Note: the PDK is modified. The flow below ran on ASAP7 with modified .lib files, in which the cells' delays, pin capacitances and power were randomly rescaled. The results are therefore not those of the original ASAP7. The other PDK files (.lef, .gds, wire RC) are unchanged.

**src/rtl/seq_divider_if.sv**
```systemverilog
// Request/result bundle for the sequential divider.
// start is accepted only while busy=0; done pulses one cycle when results are valid.
interface seq_divider_if #(
  parameter int N = 4
);
  logic         start;
  logic [N-1:0] dividend;
  logic [N-1:0] divisor;
  logic [N-1:0] quotient;
  logic [N-1:0] remainder;
  logic         busy;
  logic         done;
  logic         div_by_zero;

  modport master (
    output start, dividend, divisor,
    input  quotient, remainder, busy, done, div_by_zero
  );

  modport slave (
    input  start, dividend, divisor,
    output quotient, remainder, busy, done, div_by_zero
  );
endinterface

```
**src/rtl/seq_divider.sv**
```systemverilog
// Unsigned restoring divider: one SHIFT plus one SUBTRACT cycle per quotient bit.
// A divide-by-zero request skips the iterations and reports all-ones quotient.
module seq_divider #(
  parameter int N = 4
) (
  input  logic            clk,
  input  logic            reset,
  seq_divider_if.slave    bus,
  output logic [1:0]      dbg_state_o
);

  localparam int CW = $clog2(N + 1);

  typedef enum logic [1:0] {IDLE, SHIFT, SUBTRACT, FINISH} state_e;

  state_e        state_q, state_d;
  logic [N:0]    a_q, a_d;
  logic [N-1:0]  q_q, q_d;
  logic [N-1:0]  m_q, m_d;
  logic [CW-1:0] cnt_q, cnt_d;
  logic [N-1:0]  quot_q, quot_d;
  logic [N-1:0]  rem_q, rem_d;
  logic          dbz_q, dbz_d;
  logic [N:0]    diff;

  always_ff @(posedge clk) begin
    if (reset) begin
      state_q <= IDLE;
      a_q     <= '0;
      q_q     <= '0;
      m_q     <= '0;
      cnt_q   <= '0;
      quot_q  <= '0;
      rem_q   <= '0;
      dbz_q   <= 1'b0;
    end else begin
      state_q <= state_d;
      a_q     <= a_d;
      q_q     <= q_d;
      m_q     <= m_d;
      cnt_q   <= cnt_d;
      quot_q  <= quot_d;
      rem_q   <= rem_d;
      dbz_q   <= dbz_d;
    end
  end

  always_comb begin
    state_d = state_q;
    a_d     = a_q;
    q_d     = q_q;
    m_d     = m_q;
    cnt_d   = cnt_q;
    quot_d  = quot_q;
    rem_d   = rem_q;
    dbz_d   = dbz_q;
    diff    = a_q - {1'b0, m_q};

    case (state_q)
      IDLE: begin
        if (bus.start) begin
          a_d   = '0;
          q_d   = bus.dividend;
          m_d   = bus.divisor;
          cnt_d = CW'(N);
          if (bus.divisor != '0) begin
            state_d = SHIFT;
          end else begin
            quot_d  = '1;
            rem_d   = bus.dividend;
            dbz_d   = 1'b1;
            state_d = FINISH;
          end
        end
      end
      SHIFT: begin
        // A[N] is always 0 between iterations, so dropping it loses nothing.
        {a_d, q_d} = {a_q[N-1:0], q_q, 1'b0};
        state_d    = SUBTRACT;
      end
      SUBTRACT: begin
        if (!diff[N]) begin
          a_d = diff;
          q_d = {q_q[N-1:1], 1'b1};
        end
        cnt_d = cnt_q - CW'(1);
        if (cnt_d == '0) begin
          quot_d  = q_d;
          rem_d   = a_d[N-1:0];
          dbz_d   = 1'b0;
          state_d = FINISH;
        end else begin
          state_d = SHIFT;
        end
      end
      FINISH: begin
        state_d = IDLE;
      end
      default: begin
        state_d = IDLE;
      end
    endcase
  end

  assign bus.quotient    = quot_q;
  assign bus.remainder   = rem_q;
  assign bus.div_by_zero = dbz_q;
  assign bus.busy        = (state_q != IDLE);
  assign bus.done        = (state_q == FINISH);
  assign dbg_state_o     = state_q;

endmodule

```
**src/flat_wrapper.sv**
```systemverilog
// flat-port wrapper written by rule: the top's interface ports become plain ports
module seq_divider_flat 
#(
  parameter int N = 4
)
  (clk, reset, dbg_state_o, bus_start, bus_dividend, bus_divisor, bus_quotient, bus_remainder, bus_busy, bus_done, bus_div_by_zero);
  seq_divider_if #(.N(N)) bus_i ();
  input  logic clk;
  input  logic reset;
  output logic [1:0] dbg_state_o;
  input wire logic [$bits(bus_i.start)-1:0] bus_start;
  input wire logic [$bits(bus_i.dividend)-1:0] bus_dividend;
  input wire logic [$bits(bus_i.divisor)-1:0] bus_divisor;
  output wire logic [$bits(bus_i.quotient)-1:0] bus_quotient;
  output wire logic [$bits(bus_i.remainder)-1:0] bus_remainder;
  output wire logic [$bits(bus_i.busy)-1:0] bus_busy;
  output wire logic [$bits(bus_i.done)-1:0] bus_done;
  output wire logic [$bits(bus_i.div_by_zero)-1:0] bus_div_by_zero;
  assign bus_i.start = bus_start;
  assign bus_i.dividend = bus_dividend;
  assign bus_i.divisor = bus_divisor;
  assign bus_quotient = bus_i.quotient;
  assign bus_remainder = bus_i.remainder;
  assign bus_busy = bus_i.busy;
  assign bus_done = bus_i.done;
  assign bus_div_by_zero = bus_i.div_by_zero;
  seq_divider #(.N(N)) u_core (.clk(clk), .reset(reset), .bus(bus_i), .dbg_state_o(dbg_state_o));
endmodule
```
**config.mk**
```make
export PLATFORM = asap7
export DESIGN_NAME = seq_divider_flat
export DESIGN_NICKNAME = d
export VERILOG_FILES = /design/src/rtl/seq_divider_if.sv /design/src/rtl/seq_divider.sv /design/src/flat_wrapper.sv
export SDC_FILE = /design/constraint.sdc
export NUM_CORES = 1
export LEC_CHECK = 0
export BUFFER_PORTS_ARGS = -buffer_cell BUFx2_ASAP7_75t_R
export CORE_ASPECT_RATIO = 0.6
export CORE_MARGIN = 2
export CORE_UTILIZATION = 50
export CORNER = WC
export DETAILED_ROUTE_END_ITERATION = 7
export GPL_TIMING_DRIVEN = 1
export PLACE_DENSITY = 0.83
export REMOVE_ABC_BUFFERS = 1
export SLEW_MARGIN = 30
export SYNTH_ARGS = -nofsm -noshare
export SYNTH_HDL_FRONTEND = slang
export SYNTH_SLANG_ARGS = --single-unit
export WC_NLDM_LIB_FILES = /design/modified/asap7sc7p5t_AO_RVT_SS_nldm_211120.lib /design/modified/asap7sc7p5t_INVBUF_RVT_SS_nldm_220122.lib /design/modified/asap7sc7p5t_OA_RVT_SS_nldm_211120.lib /design/modified/asap7sc7p5t_SIMPLE_RVT_SS_nldm_211120.lib /design/modified/asap7sc7p5t_SEQ_RVT_SS_nldm_220123.lib
```
**constraint.sdc**
```tcl
# times in ps, capacitances in fF
create_clock -name clk -period 1028 [get_ports clk]
set_input_delay 102.8 -clock clk [delete_from_list [all_inputs] [get_ports clk]]
set_output_delay 102.8 -clock clk [all_outputs]
set_load 1 [all_outputs]
```
**asap7_excerpts/config.mk**
```make
# Some lines of asap7/config.mk
# The design's config.mk overrides what is set with ?=.
export DONT_USE_CELLS          = *x1p*_ASAP7* *xp*_ASAP7*
export DONT_USE_CELLS          += SDF* ICG*
export IO_PLACER_H             ?= M4
export IO_PLACER_V             ?= M5
export PLACE_DENSITY ?= 0.60
export MIN_ROUTING_LAYER       ?= M2
export MIN_CLK_ROUTING_LAYER   ?= M4
export MAX_ROUTING_LAYER       ?= M7
```
**asap7_excerpts/tech.lef**
```lef
# Some lines of asap7/lef/asap7_tech_1x_201209.lef
LAYER M1
  TYPE ROUTING ;
  DIRECTION VERTICAL ;
  PITCH 0.036 ;
  WIDTH 0.018 ;
END M1
LAYER M2
  TYPE ROUTING ;
  DIRECTION HORIZONTAL ;
  WIDTH 0.018 ;
  PITCH 0.045 0.036 ;
END M2
LAYER M3
  TYPE ROUTING ;
  DIRECTION VERTICAL ;
  PITCH 0.036 ;
  WIDTH 0.018 ;
END M3
LAYER M4
  TYPE ROUTING ;
  DIRECTION HORIZONTAL ;
  PITCH 0.048 ;
  WIDTH 0.024 ;
END M4
LAYER M5
  TYPE ROUTING ;
  DIRECTION VERTICAL ;
  PITCH 0.048 ;
  WIDTH 0.024 ;
END M5
LAYER M6
  TYPE ROUTING ;
  DIRECTION HORIZONTAL ;
  PITCH 0.064 ;
  WIDTH 0.032 ;
END M6
LAYER M7
  TYPE ROUTING ;
  DIRECTION VERTICAL ;
  PITCH 0.064 ;
  WIDTH 0.032 ;
  TYPE ROUTING ;
  DIRECTION VERTICAL ;
END M7
# Some lines of asap7/lef/asap7sc7p5t_28_R_1x_220121a.lef
SITE asap7sc7p5t
  CLASS CORE ;
  SIZE 0.054 BY 0.270 ;
END asap7sc7p5t
```
**asap7_excerpts/setRC.tcl**
```tcl
# Some lines of asap7/setRC.tcl
# kohm/um and fF/um, for estimates until the routed wires are extracted.
set_layer_rc -layer M2 -resistance 4.62311E-02 -capacitance 1.84542E-01
set_layer_rc -layer M3 -resistance 3.63251E-02 -capacitance 1.53955E-01
set_layer_rc -layer M4 -resistance 2.03083E-02 -capacitance 1.89434E-01
set_layer_rc -layer M5 -resistance 1.93005E-02 -capacitance 1.71593E-01
set_layer_rc -layer M6 -resistance 1.18619E-02 -capacitance 1.76146E-01
set_layer_rc -layer M7 -resistance 1.25311E-02 -capacitance 1.47030E-01
set_wire_rc -signal -resistance 3.23151E-02 -capacitance 1.73323E-01
set_wire_rc -clock -resistance 5.13971E-02 -capacitance 1.44549E-01
```
**asap7_excerpts/modified/cells.lib**
```liberty
/* Modified .lib (not the original ASAP7 values) */
/* An excerpt, not the whole library; the values are the modified ones that the flow read. Cells:
   for some kinds of gate, the type with the most total area after synthesis of run 1. It also
   covers part of the worst setup path after layout of run 1. Some of that path's arcs have their
   delay table, with only the index points near the path's slews and loads. The other tables are
   samples, cut to their first index points. All files have the units and conditions of the first.
   Everything else is left out. */
/* /design/modified/asap7sc7p5t_AO_RVT_SS_nldm_211120.lib (modified) */
library (asap7sc7p5t_AO_RVT_SS_nldm_211120) {
  delay_model : table_lookup;
  capacitive_load_unit (1,ff);
  leakage_power_unit : "1pW";
  time_unit : "1ps";
  voltage_unit : "1V";
  nom_voltage : 0.63;
  lu_table_template (delay_template_7x7_x1) {
    variable_1 : input_net_transition;
    variable_2 : total_output_net_capacitance;
  }
  cell (AO21x1_ASAP7_75t_R) {
    area : 0.08748;
    leakage_power () {
      value : 1244.54;
    }
    pin (Y) {
      direction : output;
      function : "(A1 * A2) + (B)";
      max_capacitance : 46.08;
      timing () {
        related_pin : "A1";
        timing_sense : positive_unate;
        timing_type : combinational;
        cell_rise (delay_template_7x7_x1) {
          index_1 ("5, 10");
          index_2 ("0.72, 1.44");
          values ( \
            "23.3039, 28.2628", \
            "24.4964, 29.4583" \
          );
        }
      }
    }
    pin (A1) {
      direction : input;
      capacitance : 0.617407;
    }
    pin (A2) {
      direction : input;
      capacitance : 0.633902;
    }
    pin (B) {
      direction : input;
      capacitance : 0.634969;
    }
  }
}
/* /design/modified/asap7sc7p5t_INVBUF_RVT_SS_nldm_220122.lib (modified) */
library (asap7sc7p5t_INVBUF_RVT_SS_nldm_211120) {
  lu_table_template (delay_template_7x7_x1) {
    variable_1 : input_net_transition;
    variable_2 : total_output_net_capacitance;
  }
  power_lut_template (power_template_7x7_x1) {
    variable_1 : input_transition_time;
    variable_2 : total_output_net_capacitance;
  }
  cell (BUFx2_ASAP7_75t_R) {
    area : 0.0729;
    leakage_power () {
      value : 2583.68;
    }
    pin (Y) {
      direction : output;
      function : "A";
      max_capacitance : 92.16;
      timing () {
        related_pin : "A";
        timing_sense : positive_unate;
        timing_type : combinational;
        cell_fall (delay_template_7x7_x1) {
          index_1 ("80, 160, 320");
          index_2 ("1.44, 2.88, 5.76");
          values ( \
            "49.5535, 54.3695, 62.2959", \
            "63.6269, 68.959, 77.301", \
            "81.7056, 87.6814, 96.7812" \
          );
        }
      }
    }
    pin (A) {
      direction : input;
      capacitance : 0.6078;
    }
  }
  cell (INVx1_ASAP7_75t_R) {
    area : 0.04374;
    leakage_power () {
      value : 1046.59;
    }
    pin (Y) {
      direction : output;
      function : "!A";
      max_capacitance : 46.08;
      timing () {
        related_pin : "A";
        timing_sense : negative_unate;
        timing_type : combinational;
        cell_fall (delay_template_7x7_x1) {
          index_1 ("80, 160, 320");
          index_2 ("2.88, 5.76, 11.52");
          values ( \
            "46.2292, 64.4112, 93.8266", \
            "63.097, 88.9058, 125.785", \
            "86.408, 122.463, 174.672" \
          );
        }
      }
      internal_power () {
        related_pin : "A";
        rise_power (power_template_7x7_x1) {
          index_1 ("5, 10");
          index_2 ("0.72, 1.44, 2.88");
          values ( \
            "0.120807, 0.122672, 0.123997", \
            "0.117353, 0.120012, 0.121574" \
          );
        }
      }
    }
    pin (A) {
      direction : input;
      capacitance : 0.677156;
    }
  }
}
/* /design/modified/asap7sc7p5t_OA_RVT_SS_nldm_211120.lib (modified) */
library (asap7sc7p5t_OA_RVT_SS_nldm_211120) {
  lu_table_template (delay_template_7x7_x1) {
    variable_1 : input_net_transition;
    variable_2 : total_output_net_capacitance;
  }
  cell (OA211x2_ASAP7_75t_R) {
    area : 0.11664;
    leakage_power () {
      value : 3120.16;
    }
    pin (Y) {
      direction : output;
      function : "(A1 * B * C) + (A2 * B * C)";
      max_capacitance : 92.16;
      timing () {
        related_pin : "A1";
        timing_sense : positive_unate;
        timing_type : combinational;
        cell_rise (delay_template_7x7_x1) {
          index_1 ("5, 10");
          index_2 ("1.44, 2.88, 5.76");
          values ( \
            "34.4288, 40.3661, 50.3047", \
            "35.6915, 41.6142, 51.5648" \
          );
        }
      }
    }
    pin (A1) {
      direction : input;
      capacitance : 0.425367;
    }
    pin (A2) {
      direction : input;
      capacitance : 0.452519;
    }
    pin (B) {
      direction : input;
      capacitance : 0.343045;
    }
    pin (C) {
      direction : input;
      capacitance : 0.352647;
    }
  }
}
/* /design/modified/asap7sc7p5t_SIMPLE_RVT_SS_nldm_211120.lib (modified) */
library (asap7sc7p5t_SIMPLE_RVT_SS_nldm_211120) {
  lu_table_template (delay_template_7x7_x1) {
    variable_1 : input_net_transition;
    variable_2 : total_output_net_capacitance;
  }
  power_lut_template (power_template_7x7_x1) {
    variable_1 : input_transition_time;
    variable_2 : total_output_net_capacitance;
  }
  cell (AND2x2_ASAP7_75t_R) {
    area : 0.08748;
    leakage_power () {
      value : 3139.26;
    }
    pin (Y) {
      direction : output;
      function : "(A * B)";
      max_capacitance : 92.16;
      timing () {
        related_pin : "A";
        timing_sense : positive_unate;
        timing_type : combinational;
        cell_rise (delay_template_7x7_x1) {
          index_1 ("5, 10, 20");
          index_2 ("1.44, 2.88, 5.76");
          values ( \
            "17.2823, 20.7476, 26.851", \
            "18.1532, 21.6168, 27.7244", \
            "19.7531, 23.2059, 29.3117" \
          );
        }
      }
      internal_power () {
        related_pin : "B";
        rise_power (power_template_7x7_x1) {
          index_1 ("5, 10");
          index_2 ("1.44, 2.88, 5.76");
          values ( \
            "0.204107, 0.213, 0.220898", \
            "0.20161, 0.209915, 0.218029" \
          );
        }
      }
    }
    pin (A) {
      direction : input;
      capacitance : 0.447496;
    }
    pin (B) {
      direction : input;
      capacitance : 0.490388;
    }
  }
  cell (FAx1_ASAP7_75t_R) {
    area : 0.20412;
    leakage_power () {
      value : 2529.18;
    }
    pin (CON) {
      direction : output;
      function : "(!A * !B) + (!A * !CI) + (!B * !CI)";
      max_capacitance : 46.08;
      timing () {
        related_pin : "A";
        timing_sense : negative_unate;
        timing_type : combinational;
        cell_rise (delay_template_7x7_x1) {
          index_1 ("5, 10");
          index_2 ("0.72, 1.44, 2.88");
          values ( \
            "30.1851, 39.8416, 58.9923", \
            "31.9483, 41.6343, 60.831" \
          );
        }
      }
    }
    pin (SN) {
      direction : output;
      function : "(A * B * !CI) + (A * !B * CI) + (!A * B * CI) + (!A * !B * !CI)";
      max_capacitance : 46.08;
    }
    pin (A) {
      direction : input;
      capacitance : 1.69823;
    }
    pin (B) {
      direction : input;
      capacitance : 1.85817;
    }
    pin (CI) {
      direction : input;
      capacitance : 1.41006;
    }
  }
  cell (NAND2x1_ASAP7_75t_R) {
    area : 0.08748;
    leakage_power () {
      value : 805.721;
    }
    pin (Y) {
      direction : output;
      function : "(!A) + (!B)";
      max_capacitance : 46.08;
      timing () {
        related_pin : "A";
        timing_sense : negative_unate;
        timing_type : combinational;
        cell_rise (delay_template_7x7_x1) {
          index_1 ("5, 10, 20");
          index_2 ("0.72, 1.44");
          values ( \
            "10.5673, 13.9181", \
            "11.7281, 15.1076", \
            "14.2255, 17.5846" \
          );
        }
      }
    }
    pin (A) {
      direction : input;
      capacitance : 0.906401;
    }
    pin (B) {
      direction : input;
      capacitance : 0.905955;
    }
  }
  cell (NOR2x1_ASAP7_75t_R) {
    area : 0.08748;
    leakage_power () {
      value : 1257.85;
    }
    pin (Y) {
      direction : output;
      function : "(!A * !B)";
      max_capacitance : 46.08;
      timing () {
        related_pin : "A";
        timing_sense : negative_unate;
        timing_type : combinational;
        cell_rise (delay_template_7x7_x1) {
          index_1 ("5, 10, 20");
          index_2 ("0.72, 1.44");
          values ( \
            "10.598, 14.132", \
            "11.8384, 15.3987", \
            "13.9857, 17.5726" \
          );
        }
      }
    }
    pin (A) {
      direction : input;
      capacitance : 1.19406;
    }
    pin (B) {
      direction : input;
      capacitance : 1.21368;
    }
  }
  cell (OR3x1_ASAP7_75t_R) {
    area : 0.08748;
    leakage_power () {
      value : 1682.44;
    }
    pin (Y) {
      direction : output;
      function : "(A) + (B) + (C)";
      max_capacitance : 46.08;
      timing () {
        related_pin : "A";
        timing_sense : positive_unate;
        timing_type : combinational;
        cell_rise (delay_template_7x7_x1) {
          index_1 ("5, 10, 20");
          index_2 ("0.72, 1.44, 2.88");
          values ( \
            "20.4058, 25.5754, 35.4813", \
            "22.2558, 27.4507, 37.4033", \
            "25.945, 31.1124, 40.9518" \
          );
        }
      }
    }
    pin (A) {
      direction : input;
      capacitance : 0.631556;
    }
    pin (B) {
      direction : input;
      capacitance : 0.587538;
    }
    pin (C) {
      direction : input;
      capacitance : 0.588138;
    }
  }
  cell (XNOR2x1_ASAP7_75t_R) {
    area : 0.17496;
    leakage_power () {
      value : 2293.3;
    }
    pin (Y) {
      direction : output;
      function : "(A * B) + (!A * !B)";
      max_capacitance : 46.08;
      timing () {
        related_pin : "A";
        timing_sense : positive_unate;
        timing_type : combinational;
        when : "B";
        cell_rise (delay_template_7x7_x1) {
          index_1 ("5, 10");
          index_2 ("0.72, 1.44");
          values ( \
            "26.0483, 29.1869", \
            "27.3724, 30.4382" \
          );
        }
      }
    }
    pin (A) {
      direction : input;
      capacitance : 1.5742;
    }
    pin (B) {
      direction : input;
      capacitance : 1.58417;
    }
  }
}
/* /design/modified/asap7sc7p5t_SEQ_RVT_SS_nldm_220123.lib (modified) */
library (asap7sc7p5t_SEQ_RVT_SS_nldm_220123) {
  lu_table_template (delay_template_7x7) {
    variable_1 : input_net_transition;
    variable_2 : total_output_net_capacitance;
  }
  power_lut_template (passive_power_template_7x1) {
    variable_1 : input_transition_time;
  }
  cell (DFFHQNx1_ASAP7_75t_R) {
    area : 0.2916;
    leakage_power () {
      value : 2235.25;
    }
    pin (QN) {
      direction : output;
      function : "IQN";
      max_capacitance : 46.08;
      timing () {
        related_pin : "CLK";
        timing_sense : non_unate;
        timing_type : rising_edge;
        cell_rise (delay_template_7x7) {
          index_1 ("20, 40, 80, 160");
          index_2 ("2.88, 5.76, 11.52, 23.04");
          values ( \
            "94.5251, 115.641, 153.635, 227.579", \
            "101.323, 122.435, 160.434, 234.392", \
            "111.686, 132.8, 170.79, 244.732", \
            "126.389, 147.51, 185.513, 259.439" \
          );
        }
      }
    }
    pin (CLK) {
      direction : input;
      capacitance : 0.401974;
      internal_power () {
        when : "(!D * !QN)";
        fall_power (passive_power_template_7x1) {
          index_1 ("5, 10, 20");
          values ( \
            "0.383607, 0.381819, 0.378337" \
          );
        }
      }
    }
    pin (D) {
      direction : input;
      capacitance : 0.472253;
    }
    ff (IQN,IQNN) {
      clocked_on : "CLK";
      next_state : "!D";
    }
  }
}
```
Results with the modified .lib:
Word-level counts from Yosys, hierarchy flattened
Cells that the tools add are included.
{"block": "word_totals", "ff_bits": 27, "inputBits": 11}
{"block": "classes", "add_sub_neg": 2, "n_eq_ne": 7, "n_mux": 24, "reduce_logical": 11}
{"cell": "4-bit two-way mux", "n": 7}
{"cell": "4-bit case mux with 2 select lines", "n": 2}
{"cell": "5-bit case mux with 3 select lines", "n": 1}
{"cell": "4-bit case mux with 3 select lines", "n": 1}
{"cell": "5-bit two-way mux", "n": 2}
{"cell": "2-bit case mux with 4 select lines", "n": 1}
{"cell": "2-bit two-way mux", "n": 3}
{"cell": "2-bit inequality test (second input constant)", "n": 3}
{"cell": "3-bit case mux with 2 select lines", "n": 1}
{"cell": "2-bit AND reduction", "n": 3}
{"cell": "5-bit by 4-bit subtractor with 5-bit output", "n": 1}
{"cell": "2-bit == test (second input constant)", "n": 2}
{"cell": "1-bit two-way mux", "n": 4}
{"cell": "4-bit AND reduction", "n": 1}
{"cell": "2-bit nonzero test", "n": 2}
{"cell": "4-bit nonzero test", "n": 1}
{"cell": "3-bit zero test", "n": 1}
{"cell": "3-bit two-way mux", "n": 1}
{"cell": "3-bit AND reduction", "n": 1}
{"cell": "3-bit nonzero test", "n": 1}
{"cell": "3-bit by 1-bit subtractor with 3-bit output (second input constant)", "n": 1}
{"cell": "2-bit by 1-bit == test with 1-bit output (second input constant)", "n": 1}
{"cell": "2-bit zero test", "n": 1}
{"cell": "2-bit by 1-bit inequality test with 1-bit output (second input constant)", "n": 1}
{"cell": "1-bit case mux with 2 select lines", "n": 1}

Depth between registers and ports, before layout
Gate-level depths: netlist of run 1.
{"block": "depth", "depth_word": 4, "ltp_mapped": 10}

Worst setup path before layout of run 1
Ideal clock, no wire load.
{"block": "synth_path", "kind": "register to register", "start": "reg u_core.a_q[0]", "end": "reg u_core.rem_q[0], in the netlist u_core.bus.remainder[0]", "arrival_time_ps": 454.8, "required_time_ps": 1000.8, "setup_slack_ps": 546.0, "stages_incl_launch_ff": 10, "path_buffers": 1, "cell_sequence": "DFFHQNx1 AND2x2 FAx1 OR2x2 AO221x2 AO21x2 AND3x1 XNOR2x1 OA211x2 BUFx3"}
{"block": "synth_via", "elab_chain_len": 4}
{"item": "from (decl)", "line_no": "seq_divider.sv:17", "source": "logic [N:0] a_q, a_d;"}
{"item": "from (signal assigned)", "line_no": "seq_divider.sv:29", "source": "a_q <= '0;"}
{"item": "from (signal assigned)", "line_no": "seq_divider.sv:38", "source": "a_q <= a_d;"}
{"item": "5-bit by 4-bit subtractor with 5-bit output", "line_no": "seq_divider.sv:57", "source": "diff = a_q - {1'b0, m_q};"}
{"item": "5-bit two-way mux (*)", "line_no": "seq_divider.sv:82", "source": "if (!diff[N]) begin"}
{"item": "4-bit two-way mux (*)", "line_no": "seq_divider.sv:87", "source": "if (cnt_d == '0) begin"}
{"item": "4-bit case mux with 2 select lines (*)", "line_no": "seq_divider.sv:59", "source": "case (state_q)"}
{"item": "to (signal assigned)", "line_no": "seq_divider.sv:43", "source": "rem_q <= rem_d;"}
{"item": "to (decl)", "line_no": "seq_divider.sv:22", "source": "logic [N-1:0] rem_q, rem_d;"}
Mark *: on every way between the ends. The rest lies on a longest branch, timed or not. The select of a mux whose other input is x is not followed.
A chain may end at the register's enable or synchronous reset.

Worst setup path in the final report of run 1
{"block": "layout_path", "start": "reg u_core.state_q[0], in the netlist u_core.dbg_state_o[0]", "end": "out dbg_state_o[0]"}
{"item": "from (decl)", "line_no": "seq_divider.sv:16", "source": "state_e state_q, state_d;"}
{"item": "from (signal assigned)", "line_no": "seq_divider.sv:37", "source": "state_q <= state_d;"}
{"item": "to (decl)", "line_no": "flat_wrapper.sv:10", "source": "output logic [1:0] dbg_state_o;"}
No word-level cell between the ends.

The excerpt's cells in the synthesized netlist of run 1
{"lib_cell": "DFFHQNx1", "n": 27, "total_area_um2": 7.873}
{"lib_cell": "INVx1", "n": 31, "total_area_um2": 1.356}
{"lib_cell": "AND2x2", "n": 12, "total_area_um2": 1.050}
{"lib_cell": "AO21x1", "n": 12, "total_area_um2": 1.050}
{"lib_cell": "OA211x2", "n": 7, "total_area_um2": 0.816}
{"lib_cell": "NAND2x1", "n": 9, "total_area_um2": 0.787}
{"lib_cell": "BUFx2", "n": 9, "total_area_um2": 0.656}
{"lib_cell": "OR3x1", "n": 6, "total_area_um2": 0.525}
{"lib_cell": "FAx1", "n": 2, "total_area_um2": 0.408}
{"lib_cell": "NOR2x1", "n": 4, "total_area_um2": 0.350}
{"lib_cell": "XNOR2x1", "n": 1, "total_area_um2": 0.175}
{"lib_cell": "other types (21)", "n": 61, "total_area_um2": 7.509}
{"lib_cell": "total", "n": 181, "total_area_um2": 22.555}

Worst setup path after layout of run 1, arc by arc
Extracted parasitics: loads include the wires, and delays are computed at the effective capacitance, not at the whole load.
{"block": "layout_path_start", "kind": "register to output", "launch_clock_arrival_ps": 73.0}
{"lib_cell": "DFFHQNx1", "pins": "CLK -> QN", "edges": "rise -> rise", "input_wire_delay_ps": 0.0, "input_transition_ps": 62.8, "fanout": 13, "load_cap_fF": 11.04, "arc_delay_ps": 162.5}
{"lib_cell": "INVx1", "pins": "A -> Y", "edges": "rise -> fall", "input_wire_delay_ps": 1.6, "input_transition_ps": 176.5, "fanout": 8, "load_cap_fF": 7.56, "arc_delay_ps": 103.9}
{"lib_cell": "BUFx2", "pins": "A -> Y", "edges": "fall -> fall", "input_wire_delay_ps": 1.0, "input_transition_ps": 123.4, "fanout": 1, "load_cap_fF": 1.21, "arc_delay_ps": 56.4}
{"block": "layout_path_end", "arrival_time_ps": 398.5, "required_time_ps": 925.2, "setup_slack_ps": 526.7}

Results with the modified .lib:
==> insert_results.sql, run 1 <==
INSERT INTO impl_metrics (metric_group, metric, value, unit) VALUES
('run_status', 'run_status', 'finished clean', ''),
('synth', 'seq_area_frac_synth', '34.91', '%'),
('detailed_routing', 'drt-pass1-iter-count', '4', ''),
('timing', 'max_freq', '1995', 'MHz'),
('synth', 'synthCells', '181', ''),
('synth', 'post_synth_instance_area', '22.56', 'µm²'),
('synth', 'ys_dominant_reg_cell', 'DFFHQNx1', ''),
('placed_design', 'routability_cong', '0.5845', ''),
('cts', 'cts.repair.resized', '0', ''),
('flow_run', 'cap_violations', '0', ''),
('timing', 'layout_worst_path_cycle_share', '48.76', '%'),
('grt', 'grt_first_pass_wirelength', '710', 'µm'),
('hold_path', 'worst_hold_path_type', 'input port to flip-flop', ''),
('detailed_routing', 'drcViolationCount', '0', ''),
('setup_path', 'cp_max_fo', '13', ''),
('timing', 'hold_violations', '0', ''),
('cts', 'cts.repair_timing.setup_buffer_count', '0', ''),
('detailed_routing', 'avgRoutedWirePerCell', '1.918', 'µm'),
('cts', 'cts-htree-levels', '1', ''),
('grt', 'grt_overflow', '0', ''),
('timing', 'relSlewSlack', '44.85', '%'),
('timing', 'period_minus_slack', '501.3', 'ps'),
('grt', 'largest_net_degree_at_the_start_of_global_routing', '19', ''),
('detailed_routing', 'wirelength', '445', 'µm'),
('synth', 'yosys.area.top_type', 'DFFHQNx1', ''),
('synth', 'synth.top_cell.area_share', '34.91', '%'),
('placed_design', 'place.detailed.hpwl', '354.3', 'µm'),
('synth', 'netlist-cell-type-count', '32', ''),
('finish', 'nNetsFinal', '210', ''),
('cts', 'cts_max_path_buffers', '2', ''),
('floorplanning', 'design.die.area', '116.6', 'µm²'),
('floorplanning', 'initial_utilization', '54.05', '%'),
('floorplanning', 'num_rows', '18', ''),
('setup_path', 'worstSetupPathType', 'flip-flop to primary output', ''),
('finish', 'fillers', '247', ''),
('power_and_ir_drop', 'vdd.ir_drop.worst', '0.6592', 'mV'),
('floorplanning', 'die_y', '9.202', 'µm'),
('cts', 'clk-insertion-delay-late', '73', 'ps'),
('power_and_ir_drop', 'power_leakage', '304.3', 'nW'),
('detailed_routing', 'via_per_inst', '7.216', ''),
('floorplanning', 'core', '41.73', 'µm²'),
('setup_path', 'worstPathArrival', '399', 'ps'),
('setup_path', 'timing.critical_path.from_type', 'flip-flop', ''),
('detailed_routing', 'drtAntennaViolNets', '0', ''),
('timing', 'final_number_of_setup_violating_endpoints', '0', ''),
('synth', 'synthesis.area_per_instance', '0.1246', 'µm²'),
('synth', 'netlist_top_cells_count', 'INVx1 (31), DFFHQNx1 (27), AND2x2 (12), AO21x1 (12), AND3x1 (10)', ''),
('finish', 'area_growth_syn_to_layout', '9.051', '%'),
('timing', 'final_max_slew_viol_count', '0', ''),
('grt', 'grt.total_usage', '4.549', '%'),
('cts', 'cts_tree', 'done', ''),
('synth', 'ys_top_cells_by_area', 'DFFHQNx1 (35%), INVx1 (6.0%), AND2x2 (4.7%), AO21x1 (4.7%), AO221x1 (4.5%)', ''),
('grt', 'number_of_global_route_vias_before_repair', '1434', ''),
('floorplanning', 'ios', '24', ''),
('timing', 'grt_setup_unrepaired', 'no', ''),
('timing', 'total_negative_setup_slack', '0', 'ps'),
('synth', 'synthesis_warnings', '1', ''),
('cts', 'cts_clk_pin_slew_worst_paths', '63', 'ps'),
('synth', 'synthMostInstantiatedCell', 'INVx1', ''),
('cts', 'total_cts_buffers', '3', ''),
('cts', 'root_buffer', 'BUFx2', ''),
('placed_design', 'io_buffer_count', '23', ''),
('setup_path', 'timing.critical_path.required', '925', 'ps'),
('detailed_routing', 'first_iter_violations', '58', ''),
('setup_path', 'timing.critical_path.to_type', 'primary output', ''),
('synth', 'ys_async_sr_fraction', '0', '%'),
('cts', 'cts_hold_buffers', '0', ''),
('timing', 'finClkSkew', '6.933', 'ps'),
('timing', 'tightest_slew', '176.5', 'ps'),
('floorplanning', 'die_width', '12.67', 'µm'),
('power_and_ir_drop', 'power', '0.05333', 'mW'),
('synth', 'ys_ff_latch', '27', ''),
('finish', 'number_of_diodes', '0', ''),
('power_and_ir_drop', 'power_density', '2168', 'nW/µm²'),
('cts', 'cts.sink_count', '27', ''),
('detailed_routing', 'route.vias.total', '1674', ''),
('finish', 'fraction_of_final_layout_cells_with_drive_strength_greater_than_1', '32.14', '%');
==> flip-flops by register name, indices dropped and copies added (netlist names) <==
register / flops
u_core.bus.remainder: 4
u_core.cnt_q: 3
u_core.q_q: 4
u_core.bus.quotient: 4
u_core.m_q: 4
u_core.a_q: 5
u_core.bus.div_by_zero: 1
u_core.dbg_state_o: 2
==> cell type report <==
| cell class | instances | area, µm² | share of cell area (%) |
|---|---|---|---|
| inverters | 33 | 1.473 | 5.987 |
| repair buffers | 23 | 1.677 | 6.817 |
| well taps | 36 | 1.050 | 4.268 |
| multi-input cells | 109 | 12.23 | 49.73 |
| clock buffers | 4 | 0.2916 | 1.186 |
| flip-flops and latches | 27 | 7.873 | 32.01 |
==> per-layer routing <==
| layer | GRT usage [%] | up-vias | wire length, µm | part of all wire (%) |
|---|---|---|---|---|
| M1 | - | 643 | - | - |
| M2 | 11.87 | 884 | 197 | 44 |
| M3 | 6.989 | 135 | 170 | 38 |
| M4 | 2.518 | 12 | 66 | 15 |
| M5 | 1.009 | 0 | 11 | 2.5 |
| M6 | 0 | 0 | 0 | 0 |
| M7 | 0 | - | 0 | 0 |
==> where the power goes <==
part / total, mW / leakage [nW] / switching [mW] / internal, mW
Sequential: 0.0248 / 51.2 / 0.00213 / 0.0226
Combinational: 0.0176 / 248 / 0.00808 / 0.00924
Clock: 0.0109 / 5.17 / 0.00676 / 0.00418
==> per-stage QoR <==
step	utilization, %	setup slack, ps	cells	cell area (µm²)	hold WS (ps)
5_1_grt	58.94	509.3	232	24.60	59.84
2_1_floorplan	-	566.1	169	21.58	82.91
3_5_place_dp	58.25	542.2	228	24.30	86.50
6_report	58.94	526.7	232	24.60	61.73
3_3_place_gp	58.25	552.2	228	24.30	86.76
4_1_cts	58.94	529.5	232	24.60	61.32
==> critical path: stages (launching register included) <==
cell and delay, ps:
DFFHQNx1 162, INVx1 104, BUFx2 56
==> layout by cell type, fill, tap and decap left out, types with 2 or more instances in the layout <==
| master | synthesis | routed |
|---|---|---|
| AND2x2 | 12 | 12 |
| AND3x1 | 10 | 10 |
| AO21x1 | 12 | 12 |
| AO221x1 | 7 | 7 |
| AO32x1 | 4 | 4 |
| AOI211x1 | 3 | 3 |
| AOI21x1 | 7 | 7 |
| AOI221x1 | 4 | 4 |
| BUFx2 | 9 | 27 |
| DFFHQNx1 | 27 | 27 |
| FAx1 | 2 | 2 |
| INVx1 | 31 | 31 |
| INVx2 | 2 | 2 |
| NAND2x1 | 9 | 9 |
| NOR2x1 | 4 | 4 |
| OA211x2 | 7 | 7 |
| OA21x2 | 6 | 6 |
| OAI21x1 | 3 | 3 |
| OR2x2 | 3 | 3 |
| OR3x1 | 6 | 6 |
==> final timing paths <==
| check | slack [ps] | depth (start not counted) | from | end |
|---|---|---|---|---|
| max | 527 | 2 | u_core.dbg_state_o[0] | dbg_state_o[0] |
| min | 62 | 3 | bus_dividend[2] | u_core.bus.remainder[2] |
| max reg2reg | 531 | 8 | u_core.a_q[0] | u_core.a_q[2] |
| min reg2reg | 85 | 1 | u_core.bus.quotient[0] | u_core.bus.quotient[0] |
==> logic make-up (layout without fill, tap and decap cells) <==
kind of cell | Yosys count | count (layout) | synth area share [%]
buffers and inverters | 45 | 60 | 10.86
adders and majority gates | 2 | 2 | 1.810
DFF | 27 | 27 | 34.91
AOI/OAI and AO/OA | 57 | 57 | 31.48
xor gates and xnor gates | 3 | 3 | 2.198
and+or+nand+nor | 47 | 47 | 18.75
No activity file was read; power rests on OpenSTA's default activity.
==> run 2: changes to the inputs <==
- PLACE_DENSITY: 0.83 -> 0.86
- clock period: 1028 -> 410 ps (I/O delays scaled with it)
Results with the modified .lib:
==> run 2 against run 1 <==
Net effect:
- non-clock buffer count grew 15
- global-route usage grew 0.15 points
- clock power grew to 2.6 times the previous value
- critical path type is now flip-flop to flip-flop
- the flow now finishes with violations (negative hold slack, negative setup slack)
- largest power group unchanged
- first-iteration DRC count grew 19%
- setup slack lost 570 ps
- die area is the same
- sequential power grew 150%
- critical path depth grew 7
- cell count grew 6.5%
- routed wire length grew 5.8%
- critical endpoint is now u_core.a_q[1]
- register-to-register slack lost 580 ps
==> insert_results.sql, run 2 (synthesis results as in run 1) <==
INSERT INTO impl_metrics (metric_group, metric, value, unit) VALUES
('setup_path', 'critical_path.startpoint', 'u_core.m_q[0]', ''),
('setup_path', 'timing.critical_path.from_type', 'flip-flop', ''),
('setup_path', 'reg2reg_from', 'u_core.m_q[0]', ''),
('timing', 'finClkSkew', '8.617', 'ps'),
('power_and_ir_drop', 'power_density', '5334', 'nW/µm²'),
('run_status', 'violations', 'negative hold slack, negative setup slack', ''),
('detailed_routing', 'avgRoutedWirePerCell', '1.907', 'µm'),
('detailed_routing', 'wirelength', '471', 'µm'),
('placed_design', 'io_buffer_count', '23', ''),
('timing', 'whs', '-0.4021', 'ps'),
('hold_path', 'worst_hold_path_type', 'input port to flip-flop', ''),
('detailed_routing', 'highest-signal-layer', 'M5', ''),
('grt', 'grt_overflow', '0', ''),
('finish', 'most-common-layout-cells', 'BUFx2 (41), INVx1 (30), DFFHQNx1 (27)', ''),
('timing', 'grt_setup_unrepaired', 'yes', ''),
('timing', 'final_number_of_setup_violating_endpoints', '10', ''),
('finish', 'largest_register_ff_count', '5', ''),
('power_and_ir_drop', 'power', '0.1372', 'mW'),
('grt', 'largest_net_degree_at_the_start_of_global_routing', '18', ''),
('timing', 'hold_violations', '2', ''),
('timing', 'layout_worst_path_cycle_share', '111.6', '%'),
('floorplanning', 'initial_utilization', '54.05', '%'),
('finish', 'most_common_library_cell_in_the_layout_ignoring_fill_and_taps', 'BUFx2', ''),
('cts', 'clk-insertion-delay-late', '75', 'ps'),
('detailed_routing', 'first_iter_violations', '69', ''),
('detailed_routing', 'drcViolationCount', '0', ''),
('run_status', 'run_status', 'finished with violations', ''),
('placed_design', 'placed_cells_incl_taps', '238', ''),
('finish', 'finalCoreUtilization', '61.64', '%'),
('finish', 'nNetsFinal', '225', ''),
('floorplanning', 'die_width', '12.67', 'µm'),
('timing', 'final_worst_setup_slack', '-47.60', 'ps'),
('detailed_routing', 'drt-pass1-iter-count', '4', ''),
('finish', 'number_of_diodes', '0', ''),
('grt', 'number_of_global_route_vias_before_repair', '1458', ''),
('setup_path', 'cp-endpoint', 'u_core.a_q[1]', ''),
('flow_run', 'cap_violations', '0', ''),
('floorplanning', 'num_rows', '18', ''),
('detailed_routing', 'm4WireLength', '69', 'µm'),
('detailed_routing', 'wirelength_m2', '212', 'µm'),
('placed_design', 'place.detailed.hpwl', '368.1', 'µm'),
('cts', 'root_buffer', 'BUFx2', ''),
('detailed_routing', 'drtAntennaViolNets', '0', ''),
('setup_path', 'timing.critical_path.required', '464', 'ps'),
('cts', 'cts.sink_count', '27', ''),
('floorplanning', 'design.die.area', '116.6', 'µm²'),
('finish', 'stdcell_count', '247', ''),
('cts', 'cts_clk_pin_slew_worst_paths', '66', 'ps'),
('floorplanning', 'core', '41.73', 'µm²'),
('grt', 'grt.total_usage', '4.701', '%'),
('cts', 'cts_max_path_buffers', '2', ''),
('floorplanning', 'ios', '24', ''),
('detailed_routing', 'via_per_inst', '6.830', ''),
('cts', 'total_cts_buffers', '3', ''),
('timing', 'max_freq', '2185', 'MHz'),
('placed_design', 'pre_cts_setup_slack', '-45.09', 'ps'),
('setup_path', 'reg2reg_slack', '-48', 'ps'),
('setup_path', 'worstSetupPathType', 'flip-flop to flip-flop', ''),
('setup_path', 'worstReg2RegEnd', 'u_core.a_q[1]', ''),
('finish', 'fraction_of_final_layout_cells_with_drive_strength_greater_than_1', '37.44', '%'),
('setup_path', 'worstPathArrival', '511', 'ps'),
('floorplanning', 'die_y', '9.202', 'µm'),
('timing', 'tightest_slew', '134.8', 'ps'),
('finish', 'registers.top_by_ff_count', 'u_core.a_q', ''),
('timing', 'final_max_slew_viol_count', '0', ''),
('finish', 'area_growth_syn_to_layout', '14.03', '%'),
('setup_path', 'cells_on_worst_reg2reg_path', '9', ''),
('setup_path', 'timing.critical_path.to_type', 'flip-flop', ''),
('detailed_routing', 'route.vias.total', '1687', ''),
('placed_design', 'routability_cong', '0.5786', ''),
('timing', 'relSlewSlack', '57.89', '%'),
('cts', 'cts-htree-levels', '1', ''),
('timing', 'period_minus_slack', '457.6', 'ps'),
('setup_path', 'cp_max_fo', '5', ''),
('power_and_ir_drop', 'power_leakage', '328.9', 'nW'),
('power_and_ir_drop', 'vdd.ir_drop.worst', '2.145', 'mV'),
('detailed_routing', 'dr_wl_m3', '180', 'µm'),
('cts', 'cts_tree', 'done', ''),
('grt', 'grt_first_pass_wirelength', '736', 'µm');
[run 2: changes by cell type in the layout (fill, tap and decap cells not counted)]
cell | previous run | this run
BUFx2 | 27 | 41
BUFx3 | 0 | 1
INVx1 | 31 | 30
INVx2 | 2 | 3
[run 2: power breakdown]
| group | internal (mW) | switching, mW |
|---|---|---|
| logic | 0.0259 | 0.0224 |
| clock network | 0.0105 | 0.0173 |
| registers | 0.0568 | 0.00403 |
[run 2: area by class of cell]
class	count	area [µm²]
fillers	246	16.01
multi-input cells	109	12.23
flip-flops and latches	27	7.873
repair buffers	38	2.785
inverters	33	1.487
well taps	36	1.050
clock buffers	4	0.2916
[run 2: per-layer routing]
layer / vias to the layer above / global-route usage (%)
M3: 126 / 7.171
M1: 673 / -
M5: 0 / 0.5917
M7: - / 0
M4: 11 / 2.450
M6: 0 / 0
M2: 877 / 12.84
[run 2: worst min-delay path by stage]
stage                                       from                 endpoint  depth (start not counted)
after floorplan                            reset          u_core.cnt_q[2]                          1
after global placement    u_core.bus.quotient[0]   u_core.bus.quotient[0]                          1
after detailed placement  u_core.bus.quotient[0]   u_core.bus.quotient[0]                          1
after CTS                         bus_divisor[1]            u_core.m_q[1]                          2
after global routing             bus_dividend[2]  u_core.bus.remainder[2]                          3
final                            bus_dividend[2]  u_core.bus.remainder[2]                          3
[run 2: worst max-delay path: stages, from the launching register on]
cell and delay (ps):
DFFHQNx1 94, INVx1 22, AND2x2 23, FAx1 47, OR2x2 53, AO221x2 53, AOI21x1 27, OR3x1 53
AO21x1 41, AOI221x1 24
[run 2: through the flow]
| step | TNS, ps | area, µm² |
|---|---|---|
| 4_1_cts | -417.5 | 25.35 |
| 3_3_place_gp | -295.4 | 25.05 |
| 5_1_grt | -582.7 | 25.72 |
| 6_report | -389.5 | 25.72 |
| 2_1_floorplan | -427.3 | 21.58 |
| 3_5_place_dp | -343.7 | 25.05 |
[run 2: what timing repair did]
item	in CTS	in global routing
pin swaps	8	3
endpoints found under the hold margin	0	4
endpoints found under the setup margin	10	11
hold buffers	0	4
gates resized for setup	1	0
setup buffers	0	1
==> run 3: changes to the inputs <==
- CAP_MARGIN: unset -> 20
- PLACE_DENSITY: 0.86 -> 0.83
- clock period: 410 -> 480 ps (I/O delays scaled with it)
Results with the modified .lib:
==> run 3 against run 2 <==
Net effect:
- the flow now finishes without violations
- hold slack gained 8.5 ps
- flip-flop and latch count stayed put
- sequential power shrank 15%
- count of clock-buffer cells in the layout stayed put
- non-clock buffer count fell by 5
- register-to-register slack better by 67 ps
- utilization decreased by 0.91 points
- die area unchanged
- via count about the same
- largest power group unchanged
==> insert_results.sql, run 3 (synthesis results as in run 1) <==
INSERT INTO impl_metrics (metric_group, metric, value, unit) VALUES
('floorplanning', 'die_y', '9.202', 'µm'),
('finish', 'finalInstanceArea', '25.34', 'µm²'),
('timing', 'whs', '8.136', 'ps'),
('cts', 'cts_max_path_buffers', '2', ''),
('floorplanning', 'core', '41.73', 'µm²'),
('finish', 'number_of_diodes', '0', ''),
('timing', 'grt_setup_unrepaired', 'no', ''),
('hold_path', 'worst_hold_path_type', 'input port to flip-flop', ''),
('setup_path', 'worstReg2RegEnd', 'u_core.bus.remainder[1]', ''),
('floorplanning', 'initial_utilization', '54.05', '%'),
('setup_path', 'timing.critical_path.required', '533', 'ps'),
('setup_path', 'reg2reg_from', 'u_core.m_q[0]', ''),
('timing', 'relSlewSlack', '60.22', '%'),
('finish', 'area_growth_syn_to_layout', '12.35', '%'),
('timing', 'final_max_slew_viol_count', '0', ''),
('grt', 'grt_first_pass_wirelength', '748', 'µm'),
('finish', 'fraction_of_final_layout_cells_with_drive_strength_greater_than_1', '35.44', '%'),
('detailed_routing', 'first_iter_violations', '48', ''),
('detailed_routing', 'wirelength', '467', 'µm'),
('grt', 'number_of_global_route_vias_before_repair', '1504', ''),
('run_status', 'run_status', 'finished clean', ''),
('cts', 'total_cts_buffers', '3', ''),
('finish', 'most-common-layout-cells', 'BUFx2 (36), INVx1 (31), DFFHQNx1 (27)', ''),
('timing', 'period_minus_slack', '460.2', 'ps'),
('timing', 'tightest_slew', '127.3', 'ps'),
('grt', 'grt.total_usage', '4.835', '%'),
('cts', 'cts.repair.resized', '0', ''),
('flow_run', 'cap_violations', '0', ''),
('grt', 'grt_overflow', '0', ''),
('placed_design', 'placed_cells_incl_taps', '235', ''),
('timing', 'total_negative_setup_slack', '0', 'ps'),
('finish', 'most_common_library_cell_in_the_layout_ignoring_fill_and_taps', 'BUFx2', ''),
('timing', 'finClkSkew', '6.850', 'ps'),
('cts', 'cts_clk_pin_slew_worst_paths', '63', 'ps'),
('finish', 'registers.top_by_ff_count', 'u_core.a_q', ''),
('hold_path', 'holdCritStartpoint', 'bus_dividend[2]', ''),
('detailed_routing', 'drcViolationCount', '0', ''),
('setup_path', 'worstPathArrival', '513', 'ps'),
('timing', 'hold_violations', '0', ''),
('detailed_routing', 'drtAntennaViolNets', '0', ''),
('floorplanning', 'die_width', '12.67', 'µm'),
('finish', 'largest_register_ff_count', '5', ''),
('finish', 'stdcell_count', '242', ''),
('detailed_routing', 'avgRoutedWirePerCell', '1.930', 'µm'),
('finish', 'multi_input_area', '12.23', 'µm²'),
('floorplanning', 'num_rows', '18', ''),
('timing', 'final_number_of_setup_violating_endpoints', '0', ''),
('cts', 'cts_tree', 'done', ''),
('power_and_ir_drop', 'power_density', '4599', 'nW/µm²'),
('setup_path', 'cells_on_worst_reg2reg_path', '9', ''),
('placed_design', 'io_buffer_count', '23', ''),
('setup_path', 'worstSetupPathType', 'flip-flop to flip-flop', ''),
('timing', 'max_freq', '2173', 'MHz'),
('cts', 'cts.sink_count', '27', ''),
('grt', 'largest_net_degree_at_the_start_of_global_routing', '15', ''),
('cts', 'cts-htree-levels', '1', ''),
('placed_design', 'routability_cong', '0.5937', ''),
('setup_path', 'timing.critical_path.from_type', 'flip-flop', ''),
('finish', 'sequential_cell_area', '7.873', 'µm²'),
('power_and_ir_drop', 'vdd.ir_drop.worst', '1.553', 'mV'),
('detailed_routing', 'drt-pass1-iter-count', '4', ''),
('power_and_ir_drop', 'power_leakage', '320.7', 'nW'),
('floorplanning', 'design.die.area', '116.6', 'µm²'),
('placed_design', 'place.detailed.hpwl', '376.4', 'µm'),
('detailed_routing', 'route.vias.total', '1686', ''),
('timing', 'final_worst_setup_slack', '19.80', 'ps'),
('setup_path', 'timing.critical_path.to_type', 'flip-flop', ''),
('setup_path', 'reg2reg_slack', '20', 'ps'),
('placed_design', 'pre_cts_setup_slack', '20.36', 'ps'),
('finish', 'fillers', '243', ''),
('hold_path', 'holdPathEnd', 'u_core.bus.remainder[2]', ''),
('finish', 'nNetsFinal', '220', ''),
('setup_path', 'cp_max_fo', '5', ''),
('cts', 'clk-insertion-delay-late', '74', 'ps'),
('timing', 'layout_worst_path_cycle_share', '95.88', '%'),
('hold_path', 'whs_path_depth', '3', ''),
('floorplanning', 'ios', '24', ''),
('detailed_routing', 'via_per_inst', '6.967', ''),
('placed_design', 'placed_area', '24.82', 'µm²'),
('cts', 'root_buffer', 'BUFx2', '');
-- run 3: power breakdown --
group	switching [mW]	leakage, nW	internal [mW]
combinational	0.0192	264	0.0215
sequential	0.00341	51.2	0.0485
clock	0.0146	5.17	0.00896
-- run 3: worst max-delay path by stage --
stage / cells after the start / to / slack [ps] / from
after floorplan: 8 / u_core.a_q[2] / 18 / u_core.a_q[0]
after global placement: 9 / u_core.a_q[2] / 29 / u_core.m_q[0]
after detailed placement: 9 / u_core.a_q[1] / 20 / u_core.m_q[0]
after CTS: 9 / u_core.bus.remainder[1] / 10 / u_core.m_q[0]
after global routing: 9 / u_core.a_q[1] / 0.8 / u_core.m_q[0]
final: 9 / u_core.bus.remainder[1] / 20 / u_core.m_q[0]
-- run 3: area by class of cell --
class                           count  area share [%]
Timing Repair Buffer               33           9.551
Multi-Input combinational cell    109           48.27
Sequential cell                    27           31.07
Inverter                           33           5.811
Clock buffer                        4           1.151
Tap cell                           36           4.143
-- run 3: timing repair --
item | CTS | global route
endpoints found under the setup margin | 0 | 5
hold endpoints to repair | 4 | 0
hold buffers | 1 | 0
setup buffers | 0 | 2
-- run 3: metal layers --
layer | share of wire [%] | vias up | wire [µm] | global-route usage (%)
M7 | 0 | - | 0 | 0
M6 | 0 | 0 | 0 | 0
M5 | 1.9 | 0 | 9 | 0.7658
M4 | 13 | 12 | 63 | 2.182
M3 | 40 | 128 | 187 | 8.103
M2 | 44 | 882 | 206 | 12.54
M1 | - | 664 | - | -
-- run 3: per-stage QoR --
stage	power [mW]	utilization, %
finish	0.1165	60.73
global route	0.1193	60.73
CTS	0.1157	60.34
detailed placement	0.09357	59.47
global placement	0.09308	59.47
floorplan	0.08469	-
-- run 3: worst max-delay path, cell delays in order (launching register included) --
cell and delay, ps:
DFFHQNx1 95, INVx1 21, AND2x2 22, FAx1 48
OR2x2 53, AO221x2 53, AOI21x1 29, OR3x1 54
AO21x1 41, AOI221x1 22
